--- src/rtl/mlsu_req_sched.sv ---
// Request scheduler in front of the MLSU pe_req port: round-robin between the vector and
// matrix issue paths, one-entry output register, direction phases and outstanding counters.
module mlsu_req_sched #(
  parameter int PayloadW = 128,
  parameter int MaxOutst = 4
) (
  input  logic                              clk_i,
  input  logic                              rst_i,
  input  logic [1:0]                        req_valid_i,
  output logic [1:0]                        req_ready_o,
  input  logic [1:0]                        req_is_load_i,
  input  logic [1:0][PayloadW-1:0]          req_payload_i,
  output logic                              mlsu_valid_o,
  input  logic                              mlsu_ready_i,
  output logic [PayloadW-1:0]               mlsu_payload_o,
  output logic                              mlsu_is_load_o,
  output logic                              mlsu_src_o,
  input  logic                              ld_done_i,
  input  logic                              st_done_i,
  output logic [$clog2(MaxOutst+1)-1:0]     ld_outst_o,
  output logic [$clog2(MaxOutst+1)-1:0]     st_outst_o,
  output logic                              busy_o,
  output logic                              err_o
);

  localparam int CntW = $clog2(MaxOutst + 1);
  localparam logic [CntW-1:0] MaxCnt = CntW'(MaxOutst);

  typedef enum logic [1:0] {
    IDLE,
    LD,
    ST,
    DRAIN
  } state_t;

  state_t state;
  logic   drain_is_load;
  logic   rr;
  logic   rst_q;

  logic   has_win;
  logic   win;
  logic   win_load;
  logic   or_free;
  logic   cnt_room;
  logic   dir_ok;
  logic   accept;
  logic   ld_inc;
  logic   st_inc;
  logic   ld_dec;
  logic   st_dec;
  logic   ld_zero;
  logic   st_zero;
  logic   opposite;
  logic [CntW-1:0] ld_next;
  logic [CntW-1:0] st_next;

  assign ld_zero = (ld_outst_o == '0);
  assign st_zero = (st_outst_o == '0);

  assign has_win  = |req_valid_i;
  assign win      = req_valid_i[rr] ? rr : ~rr;
  assign win_load = req_is_load_i[win];
  assign or_free  = !mlsu_valid_o || mlsu_ready_i;
  assign cnt_room = win_load ? (ld_outst_o < MaxCnt) : (st_outst_o < MaxCnt);
  assign dir_ok   = (state == IDLE) ||
                    ((state == LD) && win_load) ||
                    ((state == ST) && !win_load);
  assign opposite = ((state == LD) && !win_load) || ((state == ST) && win_load);

  // Grants are held off during reset and for the first cycle after it.
  assign accept = has_win && or_free && cnt_room && dir_ok && !rst_q && !rst_i;

  assign req_ready_o = accept ? (win ? 2'b10 : 2'b01) : 2'b00;

  assign ld_inc = accept && win_load;
  assign st_inc = accept && !win_load;
  assign ld_dec = ld_done_i && !ld_zero;
  assign st_dec = st_done_i && !st_zero;

  always_comb begin
    ld_next = ld_outst_o;
    if (ld_inc && !ld_dec) begin
      ld_next = ld_outst_o + CntW'(1);
    end else if (!ld_inc && ld_dec) begin
      ld_next = ld_outst_o - CntW'(1);
    end
  end

  always_comb begin
    st_next = st_outst_o;
    if (st_inc && !st_dec) begin
      st_next = st_outst_o + CntW'(1);
    end else if (!st_inc && st_dec) begin
      st_next = st_outst_o - CntW'(1);
    end
  end

  always_ff @(posedge clk_i) begin
    rst_q <= rst_i;
  end

  // A done pulse against an empty counter is a protocol violation; the flag stays set until reset.
  always_ff @(posedge clk_i) begin
    if (rst_i) begin
      ld_outst_o <= '0;
      st_outst_o <= '0;
      err_o      <= 1'b0;
    end else begin
      ld_outst_o <= ld_next;
      st_outst_o <= st_next;
      if ((ld_done_i && ld_zero) || (st_done_i && st_zero)) begin
        err_o <= 1'b1;
      end
    end
  end

  always_ff @(posedge clk_i) begin
    if (rst_i) begin
      mlsu_valid_o   <= 1'b0;
      mlsu_payload_o <= '0;
      mlsu_is_load_o <= 1'b0;
      mlsu_src_o     <= 1'b0;
      rr             <= 1'b0;
    end else begin
      if (accept) begin
        mlsu_valid_o   <= 1'b1;
        mlsu_payload_o <= req_payload_i[win];
        mlsu_is_load_o <= win_load;
        mlsu_src_o     <= win;
        rr             <= ~win;
      end else if (mlsu_ready_i) begin
        mlsu_valid_o <= 1'b0;
      end
    end
  end

  // An opposite-direction winner parks the scheduler in DRAIN; nothing is granted
  // until the old phase has fully completed and the output register is empty.
  always_ff @(posedge clk_i) begin
    if (rst_i) begin
      state         <= IDLE;
      drain_is_load <= 1'b0;
    end else begin
      case (state)
        IDLE: begin
          if (accept) begin
            state <= win_load ? LD : ST;
          end
        end
        LD, ST: begin
          if (has_win && opposite) begin
            state         <= DRAIN;
            drain_is_load <= (state == LD);
          end else if (!accept && !mlsu_valid_o &&
                       ((state == LD) ? ld_zero : st_zero)) begin
            state <= IDLE;
          end
        end
        DRAIN: begin
          if (!mlsu_valid_o && (drain_is_load ? ld_zero : st_zero)) begin
            state <= IDLE;
          end
        end
        default: state <= IDLE;
      endcase
    end
  end

  assign busy_o = !ld_zero || !st_zero || mlsu_valid_o;

endmodule
--- config.mk ---
export PLATFORM = asap7
export DESIGN_NAME = mlsu_req_sched
export DESIGN_NICKNAME = d
export VERILOG_FILES = /design/src/rtl/mlsu_req_sched.sv
export SDC_FILE = /design/constraint.sdc
export NUM_CORES = 1
export LEC_CHECK = 0
export BUFFER_PORTS_ARGS = -buffer_cell BUFx2_ASAP7_75t_R
export CORE_MARGIN = 1
export CORE_UTILIZATION = 30
export CORNER = WC
export DETAILED_ROUTE_END_ITERATION = 16
export SYNTH_ARGS = -nofsm -noshare
export SYNTH_HDL_FRONTEND = slang
export SYNTH_SLANG_ARGS = --single-unit
--- constraint.sdc ---
# times in ps, capacitances in fF
create_clock -name clk_i -period 450 [get_ports clk_i]
set_input_delay 45 -clock clk_i [delete_from_list [all_inputs] [get_ports clk_i]]
set_output_delay 45 -clock clk_i [all_outputs]
set_load 3 [all_outputs]
# == Yosys cells after proc, flatten, opt, wreduce, memory -nomap -nowiden ==
# Cells that the tools add are included.
# totals
regBits,143
input_bits,265
word_cells,102
# classes
n_addsub,4
n_lt_le_gt_ge,4
n_eq_ne,6
mux,24
bitwise,2
n_reduce_logical,51
# ops
cell,count
$mux 128,2
$logic_and 1x1->1,23
$mux 2,7
$mux 3,4
$logic_not 1->1,11
$mux 1,10
$logic_or 1x1->1,7
$add 3x1->3 const B,2
$logic_not 3->1,2
$lt 3x3->1 const B,2
$pmux 2 s3,1
$reduce_bool 2->1,3
$sub 3x1->3 const B,2
$eq 2x2->1 const B,2
$lt 1x2->1 const B,2
$ne 2x2->1 const B,2
$reduce_or 2->1,2
$ne 3x3->1 const B,1
$reduce_and 3->1,1
$eq 2x1->1 const B,1
$logic_not 2->1,1
$not 1->1,2
$reduce_and 2->1,1

# == Depth between registers and ports, before layout ==
# Gate-level depths: netlist (run 1).
# logic_depth
word_depth,17
ltp_mapped,9

# == Worst setup path after synthesis (run 1) ==
# No wires, ideal clock.
# synth_timing
path_type,flip-flop to flip-flop
startpoint,register mlsu_valid_o
endpoint,register state[0]
setup_ps,27.3
arrival_ps,448.5
t_required_ps,422.7
slack_ps,-25.8
stages_incl_launch_ff,9
synth_period_minus_slack_ps,475.8
cell_sequence,DFFHQNx1 -> NOR2x1 -> OR5x1 -> OR3x2 -> NAND2x2 -> BUFx12f -> OR2x2 -> AO32x1 -> BUFx3
# synth_via
elab_chain_len,12
word_cells_on_any_way,15
# synth_lines
item,line,source
"start, declared",13,"output logic mlsu_valid_o,"
"start signal, assigned",120,mlsu_valid_o <= 1'b0;
"start signal, assigned",127,mlsu_valid_o <= 1'b1;
"start signal, assigned",133,mlsu_valid_o <= 1'b0;
$logic_not 1->1 (*),"64, 155, 161",
$logic_or 1x1->1,64,assign or_free = !mlsu_valid_o || mlsu_ready_i;
$logic_and 1x1->1 (5 in series),72,assign accept = has_win && or_free && cnt_room && dir_ok && !rst_q && !rst_i;
$logic_not 1->1,155,end else if (!accept && !mlsu_valid_o &&
$logic_and 1x1->1 (2 in series),155,
$ne 3x3->1 (no source line),--,
$reduce_and 3->1 (no source line) (*),--,
"end signal, assigned",148,state <= win_load ? LD : ST;
"end, declared",36,state_t state;
# Mark *: on every way between the ends. The rest lies on a longest branch, timed or not.
# A chain may end at the register's enable or synchronous reset.

# == Worst setup path after layout (run 1) ==
# layout_timing
startpoint,register mlsu_valid_o
endpoint,output port req_ready_o[0]
# layout_via
elab_chain_len,8
# layout_lines
item,line,source
$logic_not 1->1,64,
$logic_or 1x1->1,64,
$logic_and 1x1->1 (5 in series),72,
$mux 2,74,assign req_ready_o = accept ? (win ? 2'b10 : 2'b01) : 2'b00;
"end, declared",10,"output logic [1:0] req_ready_o,"
# Every way passes these cells.

==> impl_results.md, run 1 <==
- R2R depth: 13
- Total power: approximately 1100 uW
- NetSw: 313 uW
- Place WS: -17.2 ps
- Largest net degree at the start of global routing: 60
- Synthesized cell area: about 120 sq um
- First-pass GRT wire length: about 5800 microns
- Critical Path RT: 405 ps
- Internal power: ~740 uW
- Hold Path Depth: 5
- Reg2reg end: mlsu_payload_o[39]
- H-tree depth: 4
- Unrepaired setup endpoints after global routing: true
- Clock Pin Slew Worst Setup and Hold Paths: around 24 ps
- Gpl congestion: about 0.56
- Register share of total power: 0.352
- Seq/Total Area, Yosys: 0.351
- Fin Clk Skew: approximately 9.4 ps
- WHS Endpoint: mlsu_payload_o[61]
- Synth Flop Type: DFFHQNx1
- Top-Level Pins: ~400
- Most common cell in the netlist: INVx1
- Fillers: 1745
- Commonest cells in the netlist: 275 x INVx1, 143 x DFFHQNx1, 134 x NAND2x1, 133 x OA211x2, 129 x AOI211x1
- Avg WL per Cell: between 2 and 2.5 microns
- CTS tree: done
- Finished Layout Cells: about 1900
- Worst-case clock buffer depth: 2
- Final Worst Setup Slack: -88.3 ps
- Crit path time final: roughly 540 ps
- MaxCap Viol Count: 0
- Setup crit end kind: primary output
- Part of the power in combinational logic: 0.339
- Worst-skew pair later-pin latency: roughly 130 ps
- Total detailed-routing wirelength: around 3700 microns
- Cell leakage power: 2.50 uW
- Die width: between 20 and 25 microns
- Row count: 73
- Die Span Y: 21.9 microns
- Hold Crit Class: in -> reg
- Post-synth top area cell: DFFHQNx1
- Slew Viols, Final: 0
- Critical R2R Launch: rr
- Max Freq: approximately 1900 MHz
- Final TNS setup: -7731 ps
- Worst VDD drop: between 2 and 2.5 mV
- Synth warnings: 1
- Final hold violations: 0
- Mean Syn Cell Area: 0.123 sq um
- Failing checks: negative setup slack
- Top area cells in the synthesized netlist: DFFHQNx1 35%, AOI211x1 19%, OA211x2 13%
- Worst slew margin: 0.116
- Final Cycle Share: 1.20
- Drt first pass iters: 4
- P&R area growth vs syn: 57.8%
- R2r setup slk: -83 ps
- GRT Total Usage: 0.0932
- Share of layout cells above drive strength 1: 0.583
- Final Hold Slack: around 7.6 ps
- Net switching fraction of the power: 0.297
- Buffers added on ports: around 410
- CP Max Fanout: 3
- Synth Instances: between 900 and 1000
- Critical path type: reg -> out
- FFs w/ async S/R, synth: 0
- Die area: ~480 sq um
- Post-synth top area share: 0.351
- Hold Crit Start: req_payload_i[189]
- Vias in the first global route: around 11000
- Core area: ~390 sq um
- Actual slew at the worst max-slew pin: around 280 ps
- Status: complete, but fails checks
- Total grt overflow: 0
- DRC viols: 0
- CP Launch Type: flop
- Root Driver: BUFx4
- Clock sink total: roughly 140
- Cells after DPL: 1488
- Diode count: 0
- Layout net count: 1975
- Dpl hpwl: between 2000 and 2500 microns
- Post-route ant nets: 0
- Num CTS Buffers: 17
- Vias: around 12000
- Power Density: around 5600 mW/mm^2
- Yosys cell types: 36
- Final setup vio count: roughly 140
- Drt initial violations: 242
- Syn_nets: between 1000 and 1500
- Clock Power Share: 0.309
- CP arrival: between 400 and 500 ps
- Initial core utilization: 0.304
- Routed vias/inst: 6.21
- Flops & latches, synth: between 100 and 150
[stage by stage]
| stage | cell area [sq um] | util |
|---|---|---|
| after detailed placement | 150 | 0.384 |
| after CTS | 184 | 0.471 |
| after floorplan | 119 | - |
| final | 187 | 0.480 |
| after global placement | 150 | 0.384 |
| after global routing | 187 | 0.480 |
[critical path, stage by stage, from the launching register on]
cell      delay (ps)
DFFHQNx1          90
NOR2x1            30
OR5x1             69
OR3x2             67
NAND2x2           28
BUFx16f           32
AND2x4            25
BUFx6f            24
[flip-flops by register name (all words and copies together) (netlist names)]
name            cells
state               2
drain_is_load       1
mlsu_valid_o        1
rr                  1
mlsu_is_load_o      1
mlsu_payload_o    128
rst_q               1
mlsu_src_o          1
err_o               1
st_outst_o          3
ld_outst_o          3
[how the worst max path moves through the flow]
stage | cells past startpoint | slack, ps | start | end
after floorplan | 9 | -21 | state[0] | state[0]
after global placement | 7 | -10 | mlsu_valid_o | req_ready_o[0]
after detailed placement | 8 | -17 | mlsu_valid_o | mlsu_payload_o[15]
after CTS | 7 | -100 | mlsu_valid_o | req_ready_o[0]
after global routing | 7 | -108 | mlsu_valid_o | req_ready_o[0]
final | 7 | -88 | mlsu_valid_o | req_ready_o[0]
[per-layer routing]
metal	vias to the layer above	part of all wire	GRT usage	routed length, microns
M3	856	0.46	0.182	1710
M4	243	0.12	0.0376	459
M6	0	0	0	0
M2	5876	0.37	0.205	1370
M1	4630	-	-	-
M5	2	0.054	0.0321	201
M7	-	0	0	0
[repair_timing]
item	CTS	global route
endpoints found under the hold margin	133	24
resized for setup	80	26
cloned	14	0
setup buffers	14	6
pin swaps	6	8
hold buffers	293	24
endpoints found under the setup margin	53	138
[area by class of cell]
class / count / area, sq um / area share
Multi-Input combinational cell: 467 / 57.7 / 0.308
Tap cell: 146 / 4.26 / 0.0227
Clock inverter: 4 / 0.321 / 0.00171
Inverter: 275 / 12.0 / 0.0642
Sequential cell: 143 / 41.7 / 0.223
Timing Repair Buffer: 806 / 65.7 / 0.351
Clock buffer: 28 / 5.64 / 0.0301
[kinds of logic (layout without fill, tap and decap cells)]
group | Yosys count | count (layout) | synth area share
AOI/OAI and AO/OA | 294 | 294 | 0.350
xor gates and xnor gates | 3 | 3 | 0.00405
buffers and inverters | 352 | 1113 | 0.165
DFF | 143 | 143 | 0.351
and+or+nand+nor | 170 | 170 | 0.129
[placed cells by master, fill, tap and decap left out, types with 3 or more instances in the layout]
cell type / n
NAND2x1: 134
DFFHQNx1: 143
OAI21x1: 3
AOI21x1: 3
AND2x2: 5
NOR2x1: 7
BUFx3: 10
INVx1: 275
BUFx6f: 11
INVx3: 3
BUFx10: 22
BUFx2: 747
BUFx12f: 27
AND3x1: 3
BUFx4f: 6
AO21x1: 8
OR2x2: 3
OA21x2: 10
OR3x1: 3
AOI211x1: 129
BUFx5: 5
XNOR2x2: 3
OA211x2: 133
[power by group through the flow]
stage / combinational (uW) / sequential [uW] / clock (uW)
global placement: 282 / 380 / 0
CTS: 348 / 371 / 333
finish: 358 / 371 / 326
detailed placement: 282 / 380 / 0
global route: 375 / 373 / 343
floorplan: 199 / 378 / 0
No activity file was read; power rests on OpenSTA's default activity.
==> run 2, diff against run 1 <==
--- a/config.mk
+++ b/config.mk
@@ -12,2 +12,4 @@
 export DETAILED_ROUTE_END_ITERATION = 16
+export GPL_TIMING_DRIVEN = 1
+export PLACE_DENSITY_LB_ADDON = 0.1
 export SYNTH_ARGS = -nofsm -noshare
--- a/constraint.sdc
+++ b/constraint.sdc
@@ -4,2 +4,2 @@
 set_output_delay 45 -clock clk_i [all_outputs]
-set_load 3 [all_outputs]
+set_load 2 [all_outputs]
==> run 2 against run 1 <==
The flow still finishes with violations (negative setup slack). Sequential power is essentially flat. Final cell count decreased by 1.4%. Combinational power fell by 12%. Clock power shrank 3%. Core utilization decreased by 1.6 points. Power fell by 4.9%. Global-route usage is 0.23 points lower. Wire length shrank 1.2%. Largest power group unchanged.
==> impl_results.md, run 2 (synthesis gave the netlist of run 1 again) <==
- DRC viols: 0
- Vias in the first global route: 10900
- Drt first pass iters: 4
- Core area: 391 sq um
- Failing checks: negative setup slack
- Clock Pin Slew Worst Setup and Hold Paths: between 20 and 25 ps
- MaxCap Viol Count: 0
- Diode count: 0
- Critical path type: reg -> out
- Die width: 21.9 microns
- CP Max Fanout: 4
- Largest net degree at the start of global routing: just under 60
- Max Freq: 1880 MHz
- Initial core utilization: 0.304
- Crit path time final: around 530 ps
- Part of the power in combinational logic: 0.315
- Worst-case clock buffer depth: 2
- Unrepaired setup endpoints after global routing: true
- Final Worst Setup Slack: -80.8 ps
- Buffers added on ports: 405
- R2r setup slk: -62 ps
- Reg2reg end: mlsu_payload_o[103]
- Max reg flops: ~130
- Hold Path Depth: 5
- Final Cycle Share: 1.18
- Most common cell after layout, fill and taps aside: BUFx2
- R2R depth: 9
- CP arrival: around 490 ps
- Status: complete, but fails checks
- Root Driver: BUFx4
- Clock sink total: ~140
- Hold Crit Start: req_payload_i[226]
- CP Launch Type: flop
- GRT Total Usage: 0.0909
- Worst slew margin: 0.239
- P&R area growth vs syn: 52.5%
- Actual slew at the worst max-slew pin: between 200 and 250 ps
- Largest reg by FF count: mlsu_payload_o
- First-pass GRT wire length: 5570 microns
- Hold Crit Class: in -> reg
- Net switching fraction of the power: 0.294
- Fin Clk Skew: 7.61 ps
- Dpl hpwl: ~2600 microns
- Clock Power Share: 0.315
- Internal power: between 700 and 800 uW
- Total grt overflow: 0
- Top-Level Pins: 406
- Avg WL per Cell: around 2.0 microns
- Place WS: between 10 and 15 ps
- Setup crit end kind: primary output
- Total detailed-routing wirelength: approximately 3700 microns
- Row count: 73
- CTS tree: done
- Vias: about 11000
- Routed vias/inst: roughly 6.1
- Slew Viols, Final: 0
- Power Density: roughly 5500 mW/mm^2
- NetSw: ~290 uW
- Share of layout cells above drive strength 1: 0.577
- Register share of total power: 0.370
- Num CTS Buffers: 17
- Critical R2R Launch: mlsu_valid_o
- Die Span Y: 21.9 microns
- H-tree depth: 4
- Drt initial violations: around 130
- Final setup vio count: 131
- Gpl congestion: 0.560
- WHS Endpoint: mlsu_payload_o[98]
- Layout net count: ~2000
- Worst-skew pair later-pin latency: 126 ps
- Post-route ant nets: 0
- Worst VDD drop: ~1.9 mV
- Critical Path RT: about 400 ps
- Final hold violations: 0
- Top Registers: mlsu_payload_o x128, ld_outst_o x3, st_outst_o x3
- Cell leakage power: 2.28 uW
- Commonest non-fill, non-tap cells in the layout: 746 x BUFx2, 275 x INVx1, 143 x DFFHQNx1
- Final Core Density: 0.463
- Die area: around 480 sq um
[run 2: cell count changes in the layout (fill, tap and decap cells not counted)]
cell / previous run / this run
BUFx6f: 11 / 12
BUFx10: 22 / 16
INVx5: 1 / 0
BUFx2: 747 / 746
BUFx4: 2 / 1
AND3x2: 2 / 1
BUFx12f: 27 / 7
BUFx16f: 1 / 0
BUFx5: 5 / 4
INVx3: 3 / 6
BUFx24: 2 / 3
BUFx3: 10 / 11
AND3x4: 1 / 2
BUFx4f: 6 / 5
[run 2: routing by layer]
| layer | routed length, microns | vias up | track usage |
|---|---|---|---|
| M1 | - | 4579 | - |
| M2 | 1470 | 5752 | 0.204 |
| M3 | 1630 | 702 | 0.167 |
| M4 | 414 | 219 | 0.0459 |
| M5 | 182 | 2 | 0.0316 |
| M6 | 0 | 0 | 0 |
| M7 | 0 | - | 0 |
[run 2: what timing repair did]
action                                  4_1_cts  5_1_grt
pin swaps                                     4        4
gates resized for setup                      13       19
hold buffers                                281       37
setup buffers                                 8        3
endpoints found under the hold margin       135       36
endpoints found under the setup margin        3      137
[run 2: stage by stage]
step	instance area, sq um	TNS [ps]	power (uW)	hold WS, ps	instances
6_report	181	-4681	1000	7.62	1843
5_1_grt	181	-7062	1040	0.0116	1843
4_1_cts	177	-5885	1010	0.0317	1806
3_5_place_dp	150	0	652	81.6	1487
3_3_place_gp	150	0	653	81.6	1487
2_1_floorplan	119	-692	564	29.0	962
[run 2: area by class of cell]
| class | instances | area [sq um] |
|---|---|---|
| Timing Repair Buffer | 781 | 59.6 |
| Multi-Input combinational cell | 467 | 57.8 |
| Fill cell | 1987 | 210 |
| Clock buffer | 25 | 5.26 |
| Inverter | 275 | 12.0 |
| Sequential cell | 143 | 41.7 |
| Tap cell | 146 | 4.26 |
| Clock inverter | 6 | 0.437 |
[run 2: worst max-delay path, stage by stage (launching register included)]
cell      delay [ps]
DFFHQNx1          90
NOR2x1            26
OR5x1             67
OR3x2             67
NAND2x2           28
BUFx12f           31
AND2x4            26
BUFx6f            24
[run 2: how the worst max path moves through the flow]
stage / start / end / cells after the start
5_1_grt: mlsu_valid_o / req_ready_o[0] / 7
3_5_place_dp: rr / mlsu_payload_o[14] / 8
4_1_cts: mlsu_valid_o / req_ready_o[0] / 7
6_report: mlsu_valid_o / req_ready_o[0] / 7
3_3_place_gp: mlsu_valid_o / req_ready_o[0] / 7
2_1_floorplan: state[0] / state[0] / 9
[run 2: power groups by stage]
stage / Combinational, uW / Sequential (uW) / Clock, uW
after floorplan: 186 / 378 / 0
after global placement: 272 / 381 / 0
after detailed placement: 271 / 381 / 0
after CTS: 310 / 371 / 324
after global routing: 334 / 373 / 332
final: 316 / 371 / 316
==> run 3, diff against run 2 <==
Settings changed: CORE_MARGIN 1 to 0.5.
==> run 3 against run 2 <==
The flow still finishes with violations (negative setup slack). Global-route usage increased by 0.16 points. First-iteration DRC count increased by 29%. Die area decreased by 8.9%. Sequential power about the same. Clock power decreased by 3%. Final cell count increased by 1.6%. Wire length decreased by 7.4%. Final area increased by 1.0%. Largest power group unchanged. Count of clock-buffer cells in the layout increased by 2. Critical endpoint is now req_ready_o[1].
==> impl_results.md, run 3 (synthesis gave the netlist of run 1 again) <==
- Clock sink total: about 140
- Status: complete, but fails checks
- Worst-case clock buffer depth: 2
- Avg WL per Cell: 1.83 microns
- DRC viols: 0
- Worst VDD drop: ~2.3 mV
- Critical Path RT: just over 400 ps
- Total detailed-routing wirelength: 3420 microns
- Critical R2R Launch: mlsu_valid_o
- CP max stage delay: between 80 and 90 ps
- P&R area growth vs syn: 54.0%
- Slew Viols, Final: 0
- Top-Level Pins: 406
- Max reg flops: ~130
- Top Registers: mlsu_payload_o x128, ld_outst_o x3, st_outst_o x3
- Final hold violations: 0
- CTS tree: done
- Die width: approximately 21 microns
- Most used cell, CP: BUFx6f
- Fillers: roughly 2000
- Post-route ant nets: 0
- Finished Layout Cells: about 1900
- Share of layout cells above drive strength 1: 0.584
- CP Launch Type: flop
- Core area: roughly 400 sq um
- Final Worst Setup Slack: -83.2 ps
- Diode count: 0
- Die area: 437 sq um
- R2r setup slk: -77 ps
- Routed vias/inst: approximately 6.0
- Hold Crit Start: req_payload_i[136]
- Max Freq: roughly 1900 MHz
- CP cell instances: NOR2x1, OR5x1, OR3x2, BUFx6f, AND2x6, NOR2x2, BUFx6f
- Crit path time final: 533 ps
- Clock Pin Slew Worst Setup and Hold Paths: 24 ps
- Setup crit end kind: primary output
- Unrepaired setup endpoints after global routing: true
- Worst slew margin: 0.233
- Vias in the first global route: ~11000
- Commonest non-fill, non-tap cells in the layout: 770 x BUFx2, 275 x INVx1, 143 x DFFHQNx1
- WHS Endpoint: mlsu_payload_o[8]
- R2R depth: 8
- Root Driver: BUFx4
- Initial core utilization: 0.304
- Num CTS Buffers: 17
- Fin Clk Skew: 7.63 ps
- Gpl congestion: around 0.56
- Final TNS setup: -9008 ps
- First-pass GRT wire length: between 5000 and 6000 microns
- Area occupied by multi-input gates: between 50 and 60 sq um
- Failing checks: negative setup slack
- MaxCap Viol Count: 0
- Reg2reg end: mlsu_payload_o[40]
- Largest reg by FF count: mlsu_payload_o
- Most common cell after layout, fill and taps aside: BUFx2
- Sequential Area: 41.7 sq um
- Crit-path slowest cell: DFFHQNx1
- Cells after DPL: between 1000 and 1500
- Largest net degree at the start of global routing: 65
- Row count: 73
- Drt initial violations: around 170
- Hold Path Depth: 5
- Actual slew at the worst max-slew pin: 245 ps
- Hold Crit Class: in -> reg
- Final Cycle Share: 1.18
- H-tree depth: 4
- Drt first pass iters: 4
- Final setup vio count: 135
- Cell leakage power: 2.31 uW
- Dpl hpwl: 2390 microns
- Layout net count: ~2000
- Total grt overflow: 0
- Worst-skew pair later-pin latency: about 130 ps
- Vias: 11200
- Die Span Y: 20.9 microns
- CP Max Fanout: 3
- Buffers added on ports: 405
- GRT Total Usage: 0.0925
- CP arrival: slightly below 500 ps
- Critical path type: reg -> out
- Power Density: roughly 5400 mW/mm^2
[run 3: where the power goes]
| part | leakage (uW) | internal [uW] | switching [uW] | total (uW) |
|---|---|---|---|---|
| Combinational | 1.81 | 163 | 151 | 316 |
| Sequential | 0.385 | 350 | 20.7 | 371 |
| Clock | 0.111 | 186 | 120 | 306 |
| Total | 2.31 | 699 | 292 | 994 |
[run 3: repair_timing]
action | in CTS | in global routing
gates resized for setup | 19 | 4
pin swaps | 4 | 4
setup endpoints to repair | 125 | 136
endpoints found under the hold margin | 132 | 76
hold buffers | 263 | 82
setup buffers | 7 | 3
[run 3: worst max-delay path by stage]
stage	startpoint	slack (ps)	endpoint	depth (start not counted)
CTS	mlsu_valid_o	-87	req_ready_o[1]	7
global route	mlsu_valid_o	-104	req_ready_o[1]	7
global placement	rr	-1	mlsu_payload_o[81]	8
finish	mlsu_valid_o	-83	req_ready_o[1]	7
floorplan	state[0]	-21	state[0]	9
detailed placement	mlsu_valid_o	-7	mlsu_payload_o[56]	7
[run 3: final cells by class]
type,count,share of cell area
Clock inverter,5,0.00231
Multi-Input combinational cell,467,0.315
Clock buffer,27,0.0280
Sequential cell,143,0.228
Inverter,275,0.0658
Tap cell,146,0.0233
Timing Repair Buffer,810,0.337
[run 3: per-layer routing]
metal	wire, microns	GRT usage	up-vias	share of wire
M7	0	0	-	0
M6	0	0	0	0
M5	147	0.0246	0	0.043
M4	385	0.0466	220	0.11
M3	1560	0.174	657	0.46
M2	1330	0.208	5657	0.39
M1	-	-	4638	-
[run 3: stage by stage]
stage                      util  instance area (sq um)  setup slack [ps]  power [uW]  hold slack [ps]
after floorplan               -                    119             -21.1         564             29.0
final                     0.468                    183             -83.2         994             7.45
after CTS                 0.452                    176             -87.2         992            0.106
after detailed placement  0.385                    150             -6.71         652             84.7
after global routing      0.468                    183              -104        1030            -1.16
after global placement    0.385                    150             -1.32         653             85.1
[run 3: critical path, delay by kind of cell (launching register included)]
kind                   cells  cell delay [ps]
AND/OR/NAND/NOR            5              212
flip-flops                 1               89
buffers and inverters      2               59
